===== config.mk =====
export PLATFORM = ihp-sg13g2
export DESIGN_NAME = p_mul_arbiter
export DESIGN_NICKNAME = d
export VERILOG_FILES = /design/src/rtl/p_mul_pkg.sv /design/src/rtl/p_mul_arb_pick.sv /design/src/rtl/p_mul_arbiter.sv
export SDC_FILE = /design/constraint.sdc
export NUM_CORES = 1
export LEC_CHECK = 0
export BUFFER_PORTS_ARGS = -buffer_cell sg13g2_buf_2
export CAP_MARGIN = 30
export CORE_MARGIN = 17
export CORE_UTILIZATION = 50
export CTS_BUF_LIST = sg13g2_buf_4 sg13g2_buf_8 sg13g2_buf_16
export CTS_CLUSTER_DIAMETER = 50
export DETAILED_ROUTE_END_ITERATION = 6
export GPL_ROUTABILITY_DRIVEN = 0
export PLACE_DENSITY_LB_ADDON = 0.2
export SLEW_MARGIN = 20
export SYNTH_ARGS = -nofsm -noshare
export SYNTH_HDL_FRONTEND = slang
export SYNTH_SLANG_ARGS = --single-unit

===== constraint.sdc =====
create_clock -name clock -period 3.7 [get_ports clock]
set_input_delay 0.37 -clock clock [delete_from_list [all_inputs] [get_ports clock]]
set_output_delay 0.37 -clock clock [all_outputs]
set_load 0.1 [all_outputs]

===== src/rtl/p_mul_pkg.sv =====
// Shared types and constants for the p_mul sharing arbiter.
// Latency: none (declarations only).
// Backpressure: none (declarations only).
package p_mul_pkg;

    // One-hot pack widths understood by p_mul
    localparam logic [4:0] PW_32 = 5'b00001;
    localparam logic [4:0] PW_16 = 5'b00010;
    localparam logic [4:0] PW_8  = 5'b00100;
    localparam logic [4:0] PW_4  = 5'b01000;
    localparam logic [4:0] PW_2  = 5'b10000;

    // Width of the captured operation: 3 op selects + 5 pack width + 2x32 operands
    localparam int HOLD_W = 72;

    typedef enum logic {
        IDLE = 1'b0,
        BUSY = 1'b1
    } state_t;

    // Operation as presented to p_mul, captured once at grant time
    typedef struct packed {
        logic        mul_l;
        logic        mul_h;
        logic        clmul;
        logic [4:0]  pw;
        logic [31:0] crs1;
        logic [31:0] crs2;
    } hold_t;

endpackage


===== src/rtl/p_mul_arb_pick.sv =====
// Rotating-start priority picker: first set request at or after start_i, wrapping.
// Latency: purely combinational.
// Backpressure: none; any_o low when no request is set.
module p_mul_arb_pick #(
    parameter int NREQ = 2,
    parameter int IW   = $clog2(NREQ)
) (
    input  logic [NREQ-1:0] req_i,
    input  logic [IW-1:0]   start_i,
    output logic [NREQ-1:0] gnt_o,
    output logic [IW-1:0]   idx_o,
    output logic            any_o
);

    int   pos;
    logic found;

    // Walk the requesters in priority order starting at start_i; first hit wins
    always_comb begin
        gnt_o = '0;
        idx_o = '0;
        found = 1'b0;
        pos   = 0;
        for (int i = 0; i < NREQ; i++) begin
            pos = int'(start_i) + i;
            if (pos >= NREQ) begin
                pos = pos - NREQ;
            end
            for (int j = 0; j < NREQ; j++) begin
                if (!found && (pos == j) && req_i[j]) begin
                    found    = 1'b1;
                    gnt_o[j] = 1'b1;
                    idx_o    = IW'(j);
                end
            end
        end
        any_o = found;
    end

endmodule


===== src/rtl/p_mul_arbiter.sv =====
// Shares one multi-cycle p_mul between NREQ requesters; P_MUL_ARB_RR_EN selects rotating priority.
// Latency: grant edge -> mul_valid next cycle; req_ready same cycle as mul_ready; one IDLE bubble after.
// Backpressure: requesters hold req_valid until their req_ready pulse; p_mul paces completion via mul_ready.
module p_mul_arbiter #(
    parameter int NREQ = 2,
    parameter int IW   = $clog2(NREQ)
) (
    input  logic                 clock,
    input  logic                 reset,
    input  logic [NREQ-1:0]      req_valid,
    output logic [NREQ-1:0]      req_ready,
    input  logic [NREQ-1:0]      req_mul_l,
    input  logic [NREQ-1:0]      req_mul_h,
    input  logic [NREQ-1:0]      req_clmul,
    input  logic [5*NREQ-1:0]    req_pw,
    input  logic [32*NREQ-1:0]   req_crs1,
    input  logic [32*NREQ-1:0]   req_crs2,
    output logic [31:0]          req_result,
    output logic                 mul_valid,
    input  logic                 mul_ready,
    output logic                 mul_l,
    output logic                 mul_h,
    output logic                 mul_clmul,
    output logic [4:0]           mul_pw,
    output logic [31:0]          mul_crs1,
    output logic [31:0]          mul_crs2,
    input  logic [31:0]          mul_result,
    output logic [IW-1:0]        grant_idx,
    output logic                 busy
);

    import p_mul_pkg::*;

    state_t          state_q, state_d;
    hold_t           hold_q, hold_d;
    hold_t           cand;
    logic [IW-1:0]   grant_q, grant_d;
    logic [IW-1:0]   start_ptr;
    logic [NREQ-1:0] pick_gnt;
    logic [IW-1:0]   pick_idx;
    logic            pick_any;
    logic            done;

`ifdef P_MUL_ARB_RR_EN
    logic [IW-1:0] prio_q, prio_d;

    assign start_ptr = prio_q;

    // Priority moves to the requester just after the one granted, wrapping at NREQ
    always_comb begin
        prio_d = prio_q;
        if (state_q == IDLE && pick_any) begin
            prio_d = (pick_idx == IW'(NREQ - 1)) ? '0 : pick_idx + IW'(1);
        end
    end

    // Priority pointer register
    always_ff @(posedge clock or posedge reset) begin
        if (reset) begin
            prio_q <= '0;
        end else begin
            prio_q <= prio_d;
        end
    end
`else
    // Fixed priority: lowest index always wins
    assign start_ptr = '0;
`endif

    p_mul_arb_pick #(
        .NREQ (NREQ),
        .IW   (IW)
    ) u_pick (
        .req_i   (req_valid),
        .start_i (start_ptr),
        .gnt_o   (pick_gnt),
        .idx_o   (pick_idx),
        .any_o   (pick_any)
    );

    // One-hot select of the winning requester's operation fields
    always_comb begin
        cand = '0;
        for (int i = 0; i < NREQ; i++) begin
            if (pick_gnt[i]) begin
                cand.mul_l = req_mul_l[i];
                cand.mul_h = req_mul_h[i];
                cand.clmul = req_clmul[i];
                cand.pw    = req_pw[5*i +: 5];
                cand.crs1  = req_crs1[32*i +: 32];
                cand.crs2  = req_crs2[32*i +: 32];
            end
        end
    end

    // FSM next state: capture the winner once in IDLE, wait for p_mul in BUSY
    always_comb begin
        state_d = state_q;
        hold_d  = hold_q;
        grant_d = grant_q;
        case (state_q)
            IDLE: begin
                if (pick_any) begin
                    state_d = BUSY;
                    hold_d  = cand;
                    grant_d = pick_idx;
                end
            end
            BUSY: begin
                if (mul_ready) begin
                    state_d = IDLE;
                end
            end
            default: state_d = IDLE;
        endcase
    end

    // State, hold and owner registers
    always_ff @(posedge clock or posedge reset) begin
        if (reset) begin
            state_q <= IDLE;
            hold_q  <= '0;
            grant_q <= '0;
        end else begin
            state_q <= state_d;
            hold_q  <= hold_d;
            grant_q <= grant_d;
        end
    end

    assign busy      = (state_q == BUSY);
    assign mul_valid = busy;
    assign done      = busy && mul_ready;
    assign grant_idx = grant_q;

    // p_mul only ever sees the captured copy, never live requester ports
    assign mul_l     = hold_q.mul_l;
    assign mul_h     = hold_q.mul_h;
    assign mul_clmul = hold_q.clmul;
    assign mul_pw    = hold_q.pw;
    assign mul_crs1  = hold_q.crs1;
    assign mul_crs2  = hold_q.crs2;

    // Route completion and result to the owner only in the completion cycle
    always_comb begin
        req_ready = '0;
        for (int i = 0; i < NREQ; i++) begin
            req_ready[i] = done && (grant_q == IW'(i));
        end
        req_result = done ? mul_result : 32'd0;
    end

endmodule


==> results.py <==
metrics = {
    "synth": {
        "syn-instance-count": 451,
        "synth-main-ff-cell": "dfrbpq_1",
        "syn_area_um2": 8180,
        "muxShareOfSynthArea": 0,
        "ys_types": 14,
        "synth_common_cells": "a22oi_1 (144), dfrbpq_1 (74), nand2_1 (73), nor2b_1 (72), and2_1 (35)",
        "synth_largest_area_cell": "dfrbpq_1",
        "synth_compound_area_frac": 0.193,
        "synth_seq_area_share": 0.443,
        "yosys-top-cells-area": "dfrbpq_1 (44%), a22oi_1 (19%), buf_16 (12%)",
        "synth_most_common_cell": "a22oi_1",
        "yosys_warnings": 1,
        "synth_nets": 632,
        "synth_comb_area_leader": "compound AO/OA/AOI/OAI gates",
        "synth-simple-area-share": 0.188,
        "synth_seq_cells": 74,
        "synthXorXnorAreaFrac": 0,
        "yosysTopAreaCellShare": 0.443,
        "syn_avg_cell_area_um2": 18.1,
    },
    "grt": {
        "metal3_usage": 0.173,
        "grt_first_pass_wirelength_um": 32400,
        "grtUsagemetal4": 0.00122,
        "grtUsagemetal2": 0.274,
        "overflow": 0,
        "grt_pass1_vias": 4640,
        "grt.total_usage": 0.109,
        "antenna_found_initial": 0,
        "top_usage_layer": "Metal2",
        "grt_max_degree": 17,
    },
    "clock_tree": {
        "cts_setup_buffers": 0,
        "clkTransAtPathRegs_ps": 30,
        "worstSkewPairLatency_ps": 450,
        "cts_root_buffer": "buf_4",
        "cts-resized-gates": 0,
        "cts_hold_buffers": 0,
        "cts_tree": "done",
        "htree_levels": 4,
        "cts_buffers": 17,
        "cts_num_sinks": 74,
        "clockBufferDepth": 2,
    },
    "detailed_routing": {
        "drtPass1Iterations": 4,
        "wire_per_inst_um": 27.6,
        "drtIter0Drc": 214,
        "via_count": 4498,
        "metal2_length_um": 11400,
        "dr_wl_metal4_um": 556,
        "ant_nets": 0,
        "wl_metal3_um": 9830,
        "wl_um": 21800,
        "routed_via_density": 5.70,
        "remaining_drc_errors": 0,
    },
    "floorplan": {
        "die_w_um": 162,
        "io_pins": 290,
        "dieArea_um2": 26200,
        "tapCellCount": 0,
        "start_util": 0.516,
        "die_y_um": 162,
        "rows": 33,
        "core_area_um2": 15900,
    },
    "power_and_ir_drop": {
        "p_leak_nw": 409,
        "ir_drop_mv": 12.0,
        "powerDensity_nw_per_um2": 342,
    },
    "final_layout": {
        "fillers": 795,
        "areaGrowthSynthToFinish_pct": 30.4,
        "fin_nets": 966,
        "drive_gt1_frac": 0.392,
        "stdcell_count": 789,
        "fin_area_um2": 10700,
        "final_core_util": 0.673,
        "diodes": 0,
    },
    "outcome": {
        "status": "finished with violations",
        "violations": "fanout limit",
    },
    "place": {
        "port_buffers": 289,
        "place_ws_ps": 1970,
        "hpwl_um": 18600,
        "place_area_um2": 9900,
        "place_inst": 766,
    },
    "critical_path": {
        "path_buf_inv": 4,
        "start_kind": "flop",
        "slowest_stage": "dfrbpq_1",
        "path_cells": "and2_1 -> buf_1 -> buf_1 -> buf_1 -> and2_1 -> buf_2",
        "cp_num_cells": 6,
        "worstPathMaxFanout": 8,
        "crit_top_cell": "buf_1",
        "critPathMaxStageDelay_ps": 220,
        "reg2reg_from": "busy$_DFF_PP0_",
        "rr_endpoint": "mul_crs1[13]$_DFFE_PP0P_",
        "r2r_slack_ps": 2080,
        "path_class": "reg -> out",
        "crit_required_ps": 3330,
        "r2r_cells": 8,
        "setup.worst_path.end": "req_result[29]",
        "arrival_ps": 1630,
        "crit_start": "busy$_DFF_PP0_",
        "end_kind": "output pin",
        "cp_top_family": "buffers and inverters",
    },
    "timing": {
        "hold_viol": 0,
        "period_share": 0.541,
        "skew_ps": 3.56,
        "setup_viol": 0,
        "worstMarginPinSlew_ps": 325,
        "fin_crit_ps": 2000,
        "rsz0062_at_grt": "no",
        "layout_setup_ws_ps": 1700,
        "relSlewSlack": 0.870,
        "setup_tns_ps": 0,
        "drv_fanout": 1,
        "maxSlewViolCount": 0,
        "fmax_mhz": 499,
    },
    "hold_path": {
        "min_from": "req_crs1[5]",
        "whs_path_depth": 3,
        "worstHoldPathType": "in -> reg",
    },
    "flow_run": {
        "maxCapViolCount": 0,
    },
}
## area by class of cell
cell class,count,area (um^2),share of cell area
flip-flops and latches,74,3630,0.340
repair buffers,360,3140,0.294
multi-input cells,329,3120,0.293
clock buffers,17,740,0.0694
clock inverters,6,32.7,0.00306
inverters,3,16.3,0.00153
## per-layer routing
metal / vias up / part of all wire
Metal1: 2351 / -
Metal2: 2036 / 0.52
Metal3: 111 / 0.45
Metal4: 0 / 0.026
Metal5: - / 0
## power by group
part / switching [mW] / internal [mW]
clock: 0.262 / 0.664
sequential: 0.109 / 1.33
combinational: 0.996 / 0.293
## registers in the layout (all words and copies together), names as in the netlist
signal	cells
mul_crs2	32
mul_l	1
mul_clmul	1
grant_idx	1
mul_h	1
mul_pw	5
busy	1
mul_crs1	32
## worst register-to-register path: stages (launching register included)
cell	delay [ps]
dfrbpq_1	210
buf_1	150
nor2b_2	200
buf_1	220
buf_1	210
buf_1	190
buf_1	190
a22oi_1	100
nand2_1	50
## worst min path at each step
stage,to
after floorplan,grant_idx$_DFFE_PP0P_
after global placement,grant_idx$_DFFE_PP0P_
after detailed placement,grant_idx$_DFFE_PP0P_
after CTS,mul_crs2[27]$_DFFE_PP0P_
after global routing,mul_crs2[8]$_DFFE_PP0P_
final,mul_crs1[5]$_DFFE_PP0P_
## layout by cell type (no fill, tap or decap), types with 9 or more instances in the layout
| cell type | Yosys | layout |
|---|---|---|
| dfrbpq_1 | 74 | 74 |
| buf_1 | 1 | 71 |
| a22oi_1 | 144 | 144 |
| nand2_1 | 73 | 73 |
| buf_16 | 22 | 16 |
| nor2b_1 | 72 | 72 |
| buf_2 | 6 | 289 |
| inv_1 | 3 | 9 |
| and2_1 | 35 | 35 |
## cells by family after synthesis
family,after synthesis
flops,74
simple gates,183
compound gates,146
buf+inv,48
## per-stage QoR
stage,power (mW),hold slack [ps]
5_1_grt,3.78,80.9
3_5_place_dp,2.74,316
2_1_floorplan,2.50,479
4_1_cts,3.67,86.1
3_3_place_gp,2.73,308
6_report,3.66,107
Note: power is estimated with default switching activity, not from simulation.
